--- config.mk ---
export PLATFORM = asap7
export DESIGN_NAME = cpu_accel_bridge_flat
export DESIGN_NICKNAME = d
export VERILOG_FILES = /design/src/rtl/cpu_accel_bridge_pkg.sv /design/src/rtl/cpu_accel_bridge_if.sv /design/src/rtl/cpu_accel_bridge_fifo.sv /design/src/rtl/cpu_accel_bridge.sv /design/src/flat_wrapper.sv
export SDC_FILE = /design/constraint.sdc
export NUM_CORES = 1
export LEC_CHECK = 0
export BUFFER_PORTS_ARGS = -buffer_cell BUFx2_ASAP7_75t_R
export CAP_MARGIN = 20
export CORE_ASPECT_RATIO = 1.75
export CORE_MARGIN = 3
export CORE_UTILIZATION = 30
export CORNER = WC
export CTS_CLUSTER_SIZE = 25
export DETAILED_ROUTE_END_ITERATION = 16
export GPL_ROUTABILITY_DRIVEN = 0
export RECOVER_POWER = 50
export SYNTH_ARGS = -nofsm -noshare
export SYNTH_HDL_FRONTEND = slang
export SYNTH_HIERARCHICAL = 1
export SYNTH_MINIMUM_KEEP_SIZE = 0
export SYNTH_SLANG_ARGS = --single-unit
--- constraint.sdc ---
# times in ps, capacitances in fF
create_clock -name clk -period 505 [get_ports clk]
set_input_delay 25.25 -clock clk [delete_from_list [all_inputs] [get_ports clk]]
set_output_delay 25.25 -clock clk [all_outputs]
set_load 2 [all_outputs]
--- src/rtl/cpu_accel_bridge_pkg.sv ---
// cpu_accel_pkg: shared defaults and types for the cpu accelerator bridge.
package cpu_accel_pkg;
  localparam int DATA_WIDTH_DEF = 16;
  localparam int ACCEL_ID_WIDTH_DEF = 4;
  typedef logic [ACCEL_ID_WIDTH_DEF-1:0] accel_id_t;
endpackage

--- src/rtl/cpu_accel_bridge_if.sv ---
// cpu_accel_bridge_if: cpu accelerator port plus per-channel valid/ready streams.
interface cpu_accel_bridge_if
  import cpu_accel_pkg::*;
#(
  parameter int DATA_WIDTH = DATA_WIDTH_DEF,
  parameter int NUM_ACCELS = 4,
  parameter int ACCEL_ID_WIDTH = ACCEL_ID_WIDTH_DEF
);
  logic [ACCEL_ID_WIDTH-1:0] accel_id;
  logic accel_can_read;
  logic accel_can_write;
  logic accel_read_enable;
  logic [DATA_WIDTH-1:0] accel_read_data;
  logic accel_write_enable;
  logic [DATA_WIDTH-1:0] accel_write_data;
  logic [NUM_ACCELS-1:0] cmd_valid;
  logic [NUM_ACCELS*DATA_WIDTH-1:0] cmd_data;
  logic [NUM_ACCELS-1:0] cmd_ready;
  logic [NUM_ACCELS-1:0] res_valid;
  logic [NUM_ACCELS*DATA_WIDTH-1:0] res_data;
  logic [NUM_ACCELS-1:0] res_ready;
  modport master (
    output accel_id, accel_read_enable, accel_write_enable, accel_write_data, cmd_ready, res_valid, res_data,
    input accel_can_read, accel_can_write, accel_read_data, cmd_valid, cmd_data, res_ready
  );
  modport slave (
    input accel_id, accel_read_enable, accel_write_enable, accel_write_data, cmd_ready, res_valid, res_data,
    output accel_can_read, accel_can_write, accel_read_data, cmd_valid, cmd_data, res_ready
  );
endinterface

--- src/rtl/cpu_accel_bridge_fifo.sv ---
// accel_fifo: show-ahead FIFO; flags and head depend only on registered state.
module accel_fifo
  import cpu_accel_pkg::*;
#(
  parameter int DATA_WIDTH = DATA_WIDTH_DEF,
  parameter int DEPTH = 4
) (
  input  logic clk,
  input  logic rst,
  input  logic push,
  input  logic [DATA_WIDTH-1:0] push_data,
  input  logic pop,
  output logic [DATA_WIDTH-1:0] head,
  output logic empty,
  output logic full
);
  localparam int PW = $clog2(DEPTH);
  localparam int CW = PW + 1;
  logic [DATA_WIDTH-1:0] mem_q [DEPTH];
  logic [DATA_WIDTH-1:0] mem_d [DEPTH];
  logic [PW-1:0] rd_q, rd_d, wr_q, wr_d;
  logic [CW-1:0] cnt_q, cnt_d;
  logic do_push, do_pop;
  always_comb begin
    empty = cnt_q == '0;
    full = cnt_q == CW'(DEPTH);
    do_push = push && !full;
    do_pop = pop && !empty;
    head = empty ? '0 : mem_q[rd_q];
    mem_d = mem_q;
    if (do_push) mem_d[wr_q] = push_data;
    wr_d = do_push ? wr_q + 1'b1 : wr_q;
    rd_d = do_pop ? rd_q + 1'b1 : rd_q;
    cnt_d = cnt_q + CW'(do_push) - CW'(do_pop);
  end
  always_ff @(posedge clk) begin
    if (rst) begin
      mem_q <= '{default: '0};
      rd_q <= '0;
      wr_q <= '0;
      cnt_q <= '0;
    end else begin
      mem_q <= mem_d;
      rd_q <= rd_d;
      wr_q <= wr_d;
      cnt_q <= cnt_d;
    end
  end
endmodule

--- src/rtl/cpu_accel_bridge.sv ---
// cpu_accel_bridge: routes cpu accelerator port traffic to per-channel command/result FIFOs.
module cpu_accel_bridge
  import cpu_accel_pkg::*;
#(
  parameter int DATA_WIDTH = DATA_WIDTH_DEF,
  parameter int NUM_ACCELS = 4,
  parameter int ACCEL_ID_WIDTH = ACCEL_ID_WIDTH_DEF,
  parameter int FIFO_DEPTH = 4
) (
  input logic clk,
  input logic rst,
  cpu_accel_bridge_if.slave bus
);
  logic [NUM_ACCELS-1:0] sel, cmd_empty, cmd_full, res_empty, res_full;
  logic [NUM_ACCELS*DATA_WIDTH-1:0] cmd_data;
  logic [DATA_WIDTH-1:0] res_head [NUM_ACCELS];
  genvar i;
  generate
    for (i = 0; i < NUM_ACCELS; i++) begin : g_ch
      // out-of-range ids match no channel, so they gate off both enables
      assign sel[i] = bus.accel_id == ACCEL_ID_WIDTH'(i);
      accel_fifo #(.DATA_WIDTH(DATA_WIDTH), .DEPTH(FIFO_DEPTH)) u_cmd (
        .clk(clk), .rst(rst),
        .push(sel[i] && bus.accel_write_enable), .push_data(bus.accel_write_data),
        .pop(bus.cmd_ready[i]), .head(cmd_data[i*DATA_WIDTH +: DATA_WIDTH]),
        .empty(cmd_empty[i]), .full(cmd_full[i])
      );
      accel_fifo #(.DATA_WIDTH(DATA_WIDTH), .DEPTH(FIFO_DEPTH)) u_res (
        .clk(clk), .rst(rst),
        .push(bus.res_valid[i]), .push_data(bus.res_data[i*DATA_WIDTH +: DATA_WIDTH]),
        .pop(sel[i] && bus.accel_read_enable), .head(res_head[i]),
        .empty(res_empty[i]), .full(res_full[i])
      );
    end
  endgenerate
  always_comb begin
    bus.cmd_valid = ~cmd_empty;
    bus.cmd_data = cmd_data;
    bus.res_ready = ~res_full;
    bus.accel_can_read = |(sel & ~res_empty);
    bus.accel_can_write = |(sel & ~cmd_full);
    bus.accel_read_data = '0;
    for (int k = 0; k < NUM_ACCELS; k++) bus.accel_read_data = bus.accel_read_data | (sel[k] ? res_head[k] : '0);
  end
endmodule

--- src/flat_wrapper.sv ---
// flat-port wrapper written by rule: the top's interface ports become plain ports
module cpu_accel_bridge_flat import cpu_accel_pkg::*;
#(
  parameter int DATA_WIDTH = DATA_WIDTH_DEF,
  parameter int NUM_ACCELS = 4,
  parameter int ACCEL_ID_WIDTH = ACCEL_ID_WIDTH_DEF,
  parameter int FIFO_DEPTH = 4
)
  (clk, rst, bus_accel_id, bus_accel_read_enable, bus_accel_write_enable, bus_accel_write_data, bus_cmd_ready, bus_res_valid, bus_res_data, bus_accel_can_read, bus_accel_can_write, bus_accel_read_data, bus_cmd_valid, bus_cmd_data, bus_res_ready);
  cpu_accel_bridge_if #(.DATA_WIDTH(DATA_WIDTH), .NUM_ACCELS(NUM_ACCELS), .ACCEL_ID_WIDTH(ACCEL_ID_WIDTH)) bus_i ();
  input logic clk;
  input logic rst;
  input wire logic [$bits(bus_i.accel_id)-1:0] bus_accel_id;
  input wire logic [$bits(bus_i.accel_read_enable)-1:0] bus_accel_read_enable;
  input wire logic [$bits(bus_i.accel_write_enable)-1:0] bus_accel_write_enable;
  input wire logic [$bits(bus_i.accel_write_data)-1:0] bus_accel_write_data;
  input wire logic [$bits(bus_i.cmd_ready)-1:0] bus_cmd_ready;
  input wire logic [$bits(bus_i.res_valid)-1:0] bus_res_valid;
  input wire logic [$bits(bus_i.res_data)-1:0] bus_res_data;
  output wire logic [$bits(bus_i.accel_can_read)-1:0] bus_accel_can_read;
  output wire logic [$bits(bus_i.accel_can_write)-1:0] bus_accel_can_write;
  output wire logic [$bits(bus_i.accel_read_data)-1:0] bus_accel_read_data;
  output wire logic [$bits(bus_i.cmd_valid)-1:0] bus_cmd_valid;
  output wire logic [$bits(bus_i.cmd_data)-1:0] bus_cmd_data;
  output wire logic [$bits(bus_i.res_ready)-1:0] bus_res_ready;
  assign bus_i.accel_id = bus_accel_id;
  assign bus_i.accel_read_enable = bus_accel_read_enable;
  assign bus_i.accel_write_enable = bus_accel_write_enable;
  assign bus_i.accel_write_data = bus_accel_write_data;
  assign bus_i.cmd_ready = bus_cmd_ready;
  assign bus_i.res_valid = bus_res_valid;
  assign bus_i.res_data = bus_res_data;
  assign bus_accel_can_read = bus_i.accel_can_read;
  assign bus_accel_can_write = bus_i.accel_can_write;
  assign bus_accel_read_data = bus_i.accel_read_data;
  assign bus_cmd_valid = bus_i.cmd_valid;
  assign bus_cmd_data = bus_i.cmd_data;
  assign bus_res_ready = bus_i.res_ready;
  cpu_accel_bridge #(.DATA_WIDTH(DATA_WIDTH), .NUM_ACCELS(NUM_ACCELS), .ACCEL_ID_WIDTH(ACCEL_ID_WIDTH), .FIFO_DEPTH(FIFO_DEPTH)) u_core (.clk(clk), .rst(rst), .bus(bus_i));
endmodule
==> results of run 1 <==
[flip-flops by register name (all words and copies together) (netlist names)]
register and count:
u_core/g_ch.u_cmd/cnt_q 12, u_core/g_ch.u_cmd/wr_q 8, u_core/g_ch.u_res/rd_q 8, u_core/g_ch.u_res/cnt_q 12
u_core/g_ch.u_cmd/mem_q 256, u_core/g_ch.u_cmd/rd_q 8, u_core/g_ch.u_res/wr_q 8, u_core/g_ch.u_res/mem_q 256
[cell usage in the layout (no fill, tap or decap), types with 18 or more instances in the layout]
| master | synthesis | final |
|---|---|---|
| XNOR2x2_ASAP7_75t_R | 32 | 32 |
| BUFx6f_ASAP7_75t_R | 98 | 31 |
| BUFx3_ASAP7_75t_R | 70 | 21 |
| AND2x2_ASAP7_75t_R | 43 | 46 |
| NAND2x1_ASAP7_75t_R | 658 | 660 |
| AO21x1_ASAP7_75t_R | 152 | 152 |
| BUFx24_ASAP7_75t_R | 0 | 33 |
| BUFx2_ASAP7_75t_R | 594 | 437 |
| OA211x2_ASAP7_75t_R | 794 | 794 |
| OA21x2_ASAP7_75t_R | 136 | 136 |
| AO221x1_ASAP7_75t_R | 18 | 18 |
| AND3x1_ASAP7_75t_R | 55 | 55 |
| DFFHQNx1_ASAP7_75t_R | 568 | 558 |
| NOR2x1_ASAP7_75t_R | 25 | 25 |
| INVx1_ASAP7_75t_R | 326 | 324 |
[worst max path at each step]
| stage | start | end | cells past startpoint | slack [ps] |
|---|---|---|---|---|
| floorplan | u_core/g_ch[0].u_res/cnt_q[1]$_SDFF_PP0_ | u_core/g_ch[0].u_res/cnt_q[2]$_SDFF_PP0_ | 8 | 20 |
| CTS | u_core/g_ch[1].u_res/rd_q[0]$_SDFFE_PP0P_ | bus_accel_read_data[3] | 7 | -82 |
| global route | u_core/g_ch[1].u_res/rd_q[0]$_SDFFE_PP0P_ | bus_accel_read_data[12] | 7 | -89 |
| detailed placement | bus_accel_id[3] | u_core/g_ch[0].u_cmd/cnt_q[2]$_SDFF_PP0_ | 11 | 21 |
| global placement | bus_accel_id[3] | u_core/g_ch[0].u_cmd/cnt_q[2]$_SDFF_PP0_ | 11 | 22 |
| finish | u_core/g_ch[1].u_res/rd_q[0]$_SDFFE_PP0P_ | bus_accel_read_data[3] | 7 | -75 |
[cell type report]
class	instances	area, sq um	area share, %
clock buffers	47	17.2	3.66
clock inverters	12	1.71	0.364
inverters	351	18.1	3.86
multi-input cells	2035	213	45.5
flip-flops and latches	568	166	35.4
well taps	481	14.0	2.99
repair buffers	492	38.8	8.27
[through the flow]
step	power [mW]	area, sq um	hold slack (ps)
5_1_grt	3.15	469	3.51
6_report	3.06	469	10.4
3_5_place_dp	2.06	438	87.5
3_3_place_gp	2.05	438	87.4
4_1_cts	3.07	470	1.44
2_1_floorplan	1.98	469	58.5
[metal layers]
layer / vias to the layer above / GRT usage [%] / part of all wire, %
M1: 11700 / - / -
M4: 131 / 1.69 / 7.5
M2: 16800 / 11.9 / 36
M5: 2 / 1.01 / 2.6
M3: 1277 / 13.5 / 54
M7: - / 0 / 0
M6: 0 / 0 / 0.028
[kinds of logic after synthesis]
kind of cell,Yosys count,synth area share [%]
compound gates,1140,27.6
xor+xnor,32,1.10
fa+ha+maj,8,0.349
buf+inv,1153,19.0
flops,568,35.3
simple gates,855,16.5
[worst register-to-register path, stage delays in order (launching register included)]
cell	delay, ps
DFFHQNx1_ASAP7_75t_R	86
BUFx2_ASAP7_75t_R	56
NAND2x2_ASAP7_75t_R	21
OA211x2_ASAP7_75t_R	75
NAND2x1_ASAP7_75t_R	113
OA211x2_ASAP7_75t_R	83
[power groups by stage]
| stage | Clock (mW) | Sequential [mW] | Combinational (mW) |
|---|---|---|---|
| after floorplan | 0 | 1.25 | 0.730 |
| after global placement | 0 | 1.25 | 0.802 |
| after detailed placement | 0 | 1.25 | 0.805 |
| after CTS | 1.02 | 1.21 | 0.845 |
| after global routing | 1.05 | 1.21 | 0.887 |
| final | 1.01 | 1.21 | 0.841 |
[timing repair]
item,4_1_cts,5_1_grt
hold buffers,151,0
setup endpoints to repair,50,42
pin swaps,1,4
hold endpoints to repair,358,0
gates resized for setup,30,12
setup buffers,20,2
gates cloned,0,2
==> results list, run 1 <==
- Wire length on M3: 5.79 mm
- The clock arrives with 10.5 ps of skew.
* Die Area: 0.00209 sq mm
* Tightest Hold Check Type: in -> reg
- Ranked by instance count, the synthesized netlist is headed by OA211x2_ASAP7_75t_R, NAND2x1_ASAP7_75t_R, BUFx2_ASAP7_75t_R.
- Routed length per placed instance: 2.70 um
* Crit-path leading delay family: compound AO/OA/AOI/OAI gates
- Peak per-stage delay on the critical path: 129 ps
- CTS built an H-tree with a depth of 2.
- Critical-path maximum fanout: 24
- Mapped cell area: 469 sq um
* Synth Register Bits: 568
* Num ports: 186
- Setup repair after global routing missed its margin: yes
- Vias in the first global route: 26600
- WHS Path Cells: 2
- Across all layers, the routed design uses 29900 vias.
- Portion of the post-synthesis area used by sequential elements: 35.3%
- Worst Path Buf+Inv: 2
- The floorplan step set the die width to 35.9 um.
- At the pin with the least slew margin, the transition time is 255 ps.
- The number of nets in the synthesized netlist is 3860.
- Master cell of the clock root buffer: BUFx16f_ASAP7_75t_R
- The flow ran to the end, but the final reports show violations.
- FMAX: 1.72 GHz
* CP max-delay cell: DFFHQNx3_ASAP7_75t_R
- The core region is 0.00155 sq mm.
- The number of pins with negative max-slew slack in the final report was 0.
* Critical path start-end classification: reg -> out
* Period utilization: 115%
- In this run switching power makes up 28.5% of total power.
- Summed over all cells, the static leakage comes to 6550 nW.
* Endpoints failing setup: 16
- Dividing total power by cell area gives a power density of 6520 mW/mm^2.
- DRC violation count after routing: 0
- For this run, the number of Yosys warnings is 41.
- For this run, the share of the core covered by cells in the final layout is 30.4%.
* Input/output buffers: 185
- Residual antenna-violating net count after detailed routing: 0
* Peak supply drop: 0.00324 V
- Clock-pin slew was measured on the worst setup and hold paths at 26 ps.
- Number of detailed-route iterations in the first pass: 5
- Placed cell count: 3752
- For this block, wires on M2 add up to 3.88 mm.
* Share of synthesized flip-flops with an asynchronous set or reset: 0%
* Endpoint of the most critical register-to-register path: u_core/g_ch[3].u_res/mem_q[34]$_SDFFE_PP0P_
- M4 Wirelength: 805 um
- Of all cell types, the one taking the most synthesized area is DFFHQNx1_ASAP7_75t_R.
- First-pass GRT wire length: 15.7 mm
* Core Rows: 192
- Area share of the largest cell type after synthesis: 35.3%
- The internal power of the cells totals 2.18 mW.
* Hold Path Sink: u_core/g_ch[0].u_cmd/mem_q[8]$_SDFFE_PP0P_
* Worst R2R Setup Slack: 52 ps
- Global route total overflow: 0
- For this configuration, the core starts out at a cell density of 30.3%.
- Part of the total power dissipated in the clock network: 33.0%
- Combinational share of power: 27.5%
- In this run, flip-flops and latches consume 39.5% of the power.
- Layout Cells excl Fill: 3986
- Mean post-synth cell area: 0.125 sq um
- Leading post-synthesis cells by cell area: DFFHQNx1_ASAP7_75t_R, OA211x2_ASAP7_75t_R, NAND2x1_ASAP7_75t_R
- Psw: 0.873 mW
- STA classifies the critical path startpoint as a flop.
* Setup TNS after final layout: -1109 ps
- After synthesis, the netlist uses 33 different library cells.
- The final layout contains 3586 nets.
- The tree built by TritonCTS fans out to 568 sinks.
- Global router's overall resource usage: 5.88%
- In this run, CTS created clock tree buffers numbering 34.
- HP Start: bus_accel_write_data[8]
- STA classifies the critical path endpoint as an output port.
* Final critical-path setup slack: -75.5 ps
- The most common cell in the synthesized netlist is OA211x2_ASAP7_75t_R.
* Height of the die: 58.3 um
* Total wire length: 10.8 mm
- At the worst endpoint, the required time is 480 ps.
* Clock tree from TritonCTS: built
* Antenna diodes: 0
- Counting cells, the worst reg-to-reg path comes to 5.
- Entering global routing, the biggest net connects 68 pins.
- Clock network latency to the later pin of the worst-skew pair: 113 ps
- In the final layout, the share of cells above drive strength 1 is 47.0%.
- The longest clock path from root to sink contains 3 buffers.
* Worst Setup Slack post-DPL: 20.7 ps
- HPWL Detailed: 7.55 mm
* Synthesized instance count: 3756
- The final reports fail on setup timing.
- For the finished layout, the period the worst path requires is 580 ps.
- Vias per inst: 7.50
- Final hold viol count: 0
- Relative max-transition margin: 20.4%
- Worst flop-to-flop path startpoint: u_core/g_ch[3].u_res/cnt_q[1]$_SDFF_PP0_
* Leading register cell type out of synthesis: DFFHQNx1_ASAP7_75t_R
* Fill cell count: 6837
* Crit path arrival time: 555 ps
- The signal on the critical path passes through BUFx12f > OA211x2 > OA21x2 > AND2x2 > AO21x1 > AO221x1 > BUFx3.
* Number of DRC violations after detailed-routing iteration 0: 827
- Max-cap violations in this run came to 0.
- Compared with the post-synthesis result, the final layout area differs by 0.112%.
Power figures use the tool's default switching activity.
==> inputs of run 2 (changes only) <==
- CORE_ASPECT_RATIO: 1.75 -> not set
==> run 2 against run 1 <==
  * The flow still finishes with violations (setup timing)
  * Sequential power barely moved
  * First-iteration DRC count increased by 24%
  * Critical path depth is the same
  * Count of clock-buffer cells in the layout grew 11
  * Register-to-register slack got worse by 28 ps
  * Clock power shrank 16%
  * Sequential share of layout area shrank 0.68 points
  * Clock skew is 2.3 ps higher
  * Via count rose by 3.3%
  * Maximum frequency fell by 5.1%
  * Combinational power up 9.5%
  * Routed wire length shrank 0.27%
  * Largest cell class unchanged
  * Largest power group unchanged
==> results list, run 2 (synthesis gave the netlist of run 1 again) <==
- Status: finished, violations left
- Violations in the final reports: setup timing
- Final critical-path setup slack: -107 ps
- M4 Wirelength: 1.01 mm
- The first TritonRoute pass finished after 5 iterations.
* Placed cell count: 3631
* Utilization after layout: 31.0%
- Dividing the detail-routed wire length by the instance count gives 2.67 um.
- DRC violation count after routing: 0
- The count of cells in the finished layout, fillers not included, comes to 4026.
- Entering global routing, the biggest net connects 68 pins.
- The number of clock buffers added by TritonCTS is 34.
- The final layout contains 3741 nets.
* Endpoints failing setup: 26
* Effective utilization at floorplan: 30.3%
- Leakage Power: 6860 nW
- 186 I/O pins were placed.
- The number of antenna diodes in the final layout is 0.
- After detailed routing, the total wire length is 10.7 mm.
- Area delta synth->final: 2.09%
- Master cell of the clock root buffer: BUFx8_ASAP7_75t_R
- Input/output buffers: 185
* Worst R2R Setup Slack: 24 ps
- In this run the vertical extent of the chip is 45.5 um.
* Commonest cells after routing, fill and taps aside: OA211x2_ASAP7_75t_R, NAND2x1_ASAP7_75t_R, DFFHQNx1_ASAP7_75t_R, BUFx2_ASAP7_75t_R, INVx1_ASAP7_75t_R
- The floorplan has 145 rows.
- Of the cells placed in the final design, the portion with a size suffix greater than 1 is 49.7%.
* Maximum capacitance violations: 0
* Final hold viol count: 0
* Area of the core: 0.00155 sq mm
- In the final layout, the registers with the most flip-flops are u_core/g_ch.u_cmd/mem_q (256), u_core/g_ch.u_res/mem_q (256).
* Peak supply drop: 0.00313 V
- Fin Clk Skew: 12.7 ps
- The worst path in the final design needs a cycle of 612 ps, including I/O delays and setup.
- Wire segments on M3 add up to 4.83 mm in the final route.
- Counting instances, the worst hold path has a depth of 5.
- Areal power density over the cells: 6220 mW/mm^2
- TritonCTS sink count: 568
- In this run the most critical hold path is launched from bus_res_valid[2].
- STA puts the critical path data required time at 480 ps.
- Type of destination of the critical path: output port
* Clock network latency to the later pin of the worst-skew pair: 135 ps
* Global route total overflow: 0
* Maximum buffer depth of the clock tree: 3
* Slew at the pin with the worst max-slew slack: 226 ps
- The H-tree generated during clock tree synthesis spans 2 levels.
- Setup repair after global routing could not meet its margin everywhere.
* Clock slew seen by the registers of the worst setup and hold paths: 24 ps
* Floorplan die width: 45.5 um
- The first global-routing pass estimated 15.7 mm of wire.
- Headroom to the max-slew limit came out at 29.5%.
- At the worst endpoint, the arrival time is 587 ps.
* Slew Limit Fails: 0
- Vias: 30900
* Endpoint of the most critical register-to-register path: u_core/g_ch[1].u_res/mem_q[7]$_SDFFE_PP0P_
- Global router's overall resource usage: 5.91%
- Startpoint Class: flop
* Worst flop-to-flop path startpoint: u_core/g_ch[1].u_res/cnt_q[1]$_SDFF_PP0_
- TritonCTS built the clock tree.
- The detailed router finished its first iteration with 1024 violations.
- Along the worst path, the maximum fanout reaches 24.
* Critical path start-end classification: reg -> out
* Hold Path Sink: u_core/g_ch[2].u_res/cnt_q[0]$_SDFF_PP0_
- Tightest Hold Check Type: in -> reg
- Die Area: 0.00207 sq mm
- The via count of the first global-routing pass is 26700.
- Detailed placement ended at an HPWL of 7.03 mm.
* Vias per inst: 7.67
- The detailed router put a total of 4.70 mm of wire on M2.
- Commonest non-fill, non-tap cell in the layout: OA211x2_ASAP7_75t_R
* FMAX: 1.63 GHz
- Counting cells, the worst reg-to-reg path comes to 8.
* Residual antenna-violating net count after detailed routing: 0
- Period utilization: 121%
==> run 2: cell count changes in the layout (fill, tap and decap cells not counted), moves of 9 or more <==
cell / previous run / this run
BUFx12f_ASAP7_75t_R: 1 / 10
BUFx6f_ASAP7_75t_R: 31 / 67
BUFx16f_ASAP7_75t_R: 5 / 32
BUFx2_ASAP7_75t_R: 437 / 548
BUFx24_ASAP7_75t_R: 33 / 3
==> run 2: power by group <==
part	total, mW	internal (mW)	switching, mW
Combinational	0.921	0.469	0.446
Sequential	1.21	1.16	0.0493
Clock	0.847	0.468	0.378
Total	2.98	2.10	0.874
==> run 2: timing repair <==
action	in CTS	in global routing
pin swaps	5	20
hold endpoints to repair	537	2
setup buffers	24	12
hold buffers	287	2
gates cloned	2	6
resized for setup	62	81
endpoints found under the setup margin	85	48
==> run 2: stage by stage <==
step	hold slack (ps)	instance area [sq um]	TNS, ps	worst slack (ps)	total power, mW
2_1_floorplan	58.5	469	0	20.3	1.98
3_3_place_gp	87.1	434	0	17.9	2.05
3_5_place_dp	87.6	434	0	17.4	2.05
4_1_cts	0.325	473	-1743	-112	2.94
5_1_grt	6.03	478	-2246	-121	3.07
6_report	9.75	478	-1666	-107	2.98
==> run 2: routing by layer <==
metal | track usage (%) | part of all wire (%)
M4 | 1.75 | 9.4
M5 | 0.828 | 1.9
M3 | 11.1 | 45
M7 | 0 | 0.028
M2 | 15.1 | 44
M6 | 0 | 0
==> run 2: worst max-delay path by stage <==
stage / cells after the start / endpoint / from
final: 7 / bus_accel_read_data[6] / u_core/g_ch[1].u_res/rd_q[0]$_SDFFE_PP0P_
after global routing: 7 / bus_accel_read_data[11] / u_core/g_ch[0].u_res/rd_q[0]$_SDFFE_PP0P_
after CTS: 7 / bus_accel_read_data[11] / u_core/g_ch[1].u_res/rd_q[0]$_SDFFE_PP0P_
after detailed placement: 10 / u_core/g_ch[3].u_cmd/mem_q[60]$_SDFFE_PP0P_ / bus_accel_id[2]
after global placement: 11 / u_core/g_ch[3].u_cmd/cnt_q[2]$_SDFF_PP0_ / bus_accel_id[2]
after floorplan: 8 / u_core/g_ch[0].u_res/cnt_q[2]$_SDFF_PP0_ / u_core/g_ch[0].u_res/cnt_q[1]$_SDFF_PP0_
==> run 2: worst max-delay path, stage by stage (launching register included) <==
cell	delay (ps)
DFFHQNx3_ASAP7_75t_R	120
BUFx6f_ASAP7_75t_R	52
OA211x2_ASAP7_75t_R	57
OA21x2_ASAP7_75t_R	37
AND2x2_ASAP7_75t_R	28
AO21x1_ASAP7_75t_R	48
AO221x1_ASAP7_75t_R	59
BUFx2_ASAP7_75t_R	41
==> run 2: area by class of cell <==
type	instances	area, sq um
Inverter	351	18.2
Fill cell	6892	1070
Multi-Input combinational cell	2035	214
Timing Repair Buffer	647	54.7
Clock buffer	58	14.6
Sequential cell	568	166
Clock inverter	4	0.292
Tap cell	363	10.6
==> inputs of run 3 (changes only) <==
- GPL_TIMING_DRIVEN: not set -> 0
- SETUP_SLACK_MARGIN: not set -> 30.0
==> run 3 against run 2 <==
  * The run still ends with setup timing unresolved
  * Global-route usage is 0.87 points higher
  * Maximum frequency is 0.82% lower
  * Critical endpoint is now bus_accel_read_data[2]
  * Sequential power hardly changed
  * Final cell count is 14% higher
  * Worst setup slack worse by 5.1 ps
  * Routed wire length is 13% higher
==> results list, run 3 (synthesis gave the netlist of run 1 again) <==
- TritonCTS built the clock tree.
- Setup repair after global routing missed its margin: yes
* Type of destination of the critical path: output port
- The tree is rooted in a BUFx8_ASAP7_75t_R.
- Among all stages on the critical path, the largest delay is contributed by DFFHQNx1_ASAP7_75t_R.
- Final hold viol count: 0
- Core Rows: 145
- Vias: 33500
- Once placement completed, the tool counted placed cells totaling 4299.
- The die is 45.5 um tall.
- Peak supply drop: 0.00281 V
- By instance count, the cell type seen most on the critical path is BUFx6f_ASAP7_75t_R.
- Endpoints failing setup: 37
* Peak per-stage delay on the critical path: 95 ps
- The largest registers in the layout are u_core/g_ch.u_cmd/mem_q (256), u_core/g_ch.u_res/mem_q (256).
- Period utilization: 122%
- Across the routed clock network, the largest skew measured is 14.9 ps.
- The sequential cells in the finished layout cover a total of 166 sq um.
* Largest net degree at the start of global routing: 23
- Total wire length: 12.2 mm
- In the layout the commonest cells are BUFx2_ASAP7_75t_R, OA211x2_ASAP7_75t_R, NAND2x1_ASAP7_75t_R, DFFHQNx1_ASAP7_75t_R, INVx1_ASAP7_75t_R.
- Area of the core: 0.00155 sq mm
- Worst hold-check slack: 10.3 ps
- Maximum capacitance violations: 0
- Critical-path maximum fanout: 6
- The via count of the first global-routing pass came to 29300.
- After clock tree synthesis, the clock-pin slew on the worst setup and hold paths is 22 ps.
* Antenna diodes: 0
- Counting every sink on the clock net gives 568.
- The floorplan step set the die width to 45.5 um.
- For this run, design rule violations remaining after detail routing come to 0.
- Number of DRC violations after detailed-routing iteration 0: 892
- Slew Limit Fails: 0
- The initial utilization of the core area, before any placement, comes to 30.3%.
* Violations in the final reports: setup timing
- Residual antenna-violating net count after detailed routing: 0
* Fill cell count: 7170
- Cells with a size suffix above 1 make up 57.5% of the layout.
* Input/output buffers: 180
- The path class of the tightest hold or removal check is in -> reg.
- Subtracting the final worst setup slack from the clock period gives 617 ps.
* First-pass GRT wire length: 17.6 mm
- The area growth from synthesis to layout is 15.1%.
- Global route total overflow: 0
- 186 I/O pins were placed.
- Before antenna repair, the detailed router went through 6 iterations.
* Relative max-transition margin: 51.2%
- Final layout net count: 4318
- Cells along the critical path: BUFx6f > BUFx6f > NAND2x1 > OA211x2 > OA21x2 > AND2x2 > AO21x1 > AO221x1 > BUFx3
- The H-tree was split into 2 levels.
* Area occupied by multi-input gates: 216 sq um
- At the worst endpoint, the required time is 480 ps.
- The die covers 0.00207 sq mm.
- STA classifies the critical path startpoint as a flop.
* Layout Cells excl Fill: 4603
- Status: finished, violations left
- For this design the static power due to leakage is 8770 nW.
- Setup slack on the critical path of the routed design comes to -112 ps.
- Number of buffers inserted during clock tree synthesis: 36
* Global router's overall resource usage: 6.79%
* Maximum buffer depth of the clock tree: 3
- Routed length per placed instance: 2.65 um
- Data arrives at the worst endpoint at 592 ps.
- Using the TritonRoute via totals, the vias-per-cell ratio works out to 7.27.
* Areal power density over the cells: 6000 mW/mm^2
* Critical path start-end classification: reg -> out
* Slew at the pin with the worst max-slew slack: 156 ps
- Once detailed placement completed, the half-perimeter wirelength came to 8.77 mm.
* FMAX: 1.62 GHz
* Commonest non-fill, non-tap cell in the layout: BUFx2_ASAP7_75t_R
- At the later pin of the worst-skew pair, clock insertion delay measures 139 ps.
[run 3: cell types whose count changed in the layout (fill, tap and decap cells not counted), moves of 5 or more]
cell and delta:
BUFx12f_ASAP7_75t_R +24, BUFx16f_ASAP7_75t_R +8, BUFx2_ASAP7_75t_R +341, BUFx3_ASAP7_75t_R +63, BUFx4f_ASAP7_75t_R +9, BUFx5_ASAP7_75t_R +13, BUFx6f_ASAP7_75t_R +116, DFFHQNx2_ASAP7_75t_R +9
DFFHQNx3_ASAP7_75t_R -8, INVx1_ASAP7_75t_R -8, INVx2_ASAP7_75t_R +5, NAND2x1_ASAP7_75t_R -29, NAND2x2_ASAP7_75t_R +29
[run 3: layout make-up]
type,instances,area share [%]
Multi-Input combinational cell,2035,40.1
Sequential cell,568,30.8
Buffer,802,13.8
Timing Repair Buffer,420,7.23
Inverter,351,3.41
Clock buffer,58,2.60
Tap cell,363,1.96
Clock inverter,6,0.0920
[run 3: critical path: cells and delay by family, from the launching register on]
kind,cells,cell delay [ps]
AOI/OAI and AO/OA,4,205
and+or+nand+nor,2,42
buffers and inverters,3,112
DFF,1,95
[run 3: final timing paths]
check / start / endpoint / slack, ps / cells after the start
worst max-delay path: u_core/g_ch[1].u_res/rd_q[0]$_SDFFE_PP0P_ / bus_accel_read_data[2] / -112 / 9
worst min-delay path: rst / u_core/g_ch[2].u_res/wr_q[1]$_SDFFE_PP0P_ / 10 / 3
worst max register to register: u_core/g_ch[1].u_cmd/cnt_q[2]$_SDFF_PP0_ / u_core/g_ch[1].u_cmd/cnt_q[2]$_SDFF_PP0_ / -16 / 11
worst min register to register: u_core/g_ch[2].u_res/cnt_q[0]$_SDFF_PP0_ / u_core/g_ch[2].u_res/cnt_q[0]$_SDFF_PP0_ / 126 / 2
[run 3: stage by stage]
step	utilization, %	setup WS [ps]	power (mW)	setup TNS [ps]	area [sq um]
3_5_place_dp	31.9	-49.4	2.17	-3213	492
6_report	34.9	-112	3.23	-2263	539
2_1_floorplan	-	29.5	1.98	0	469
4_1_cts	34.9	-115	3.23	-1854	539
5_1_grt	34.9	-129	3.33	-3678	539
3_3_place_gp	31.9	-50.7	2.17	-3249	492
[run 3: routing by layer]
metal	wire, um	global-route usage [%]	vias to the layer above
M1	-	-	13100
M2	5230	16.7	18500
M5	412	1.65	0
M3	5430	12.7	1638
M7	0	0	-
M6	0	0	0
M4	1110	2.00	180
[run 3: power breakdown]
group	switching (mW)	total (mW)	internal [mW]
clock	0.386	0.838	0.452
combinational	0.516	1.19	0.666
sequential	0.0483	1.21	1.16
[run 3: repair_timing]
action | CTS | global route
gates cloned | 14 | 0
resized for setup | 406 | 46
setup endpoints to repair | 93 | 92
endpoints found under the hold margin | 302 | 0
hold buffers | 149 | 0
pin swaps | 68 | 54
setup buffers | 60 | 17
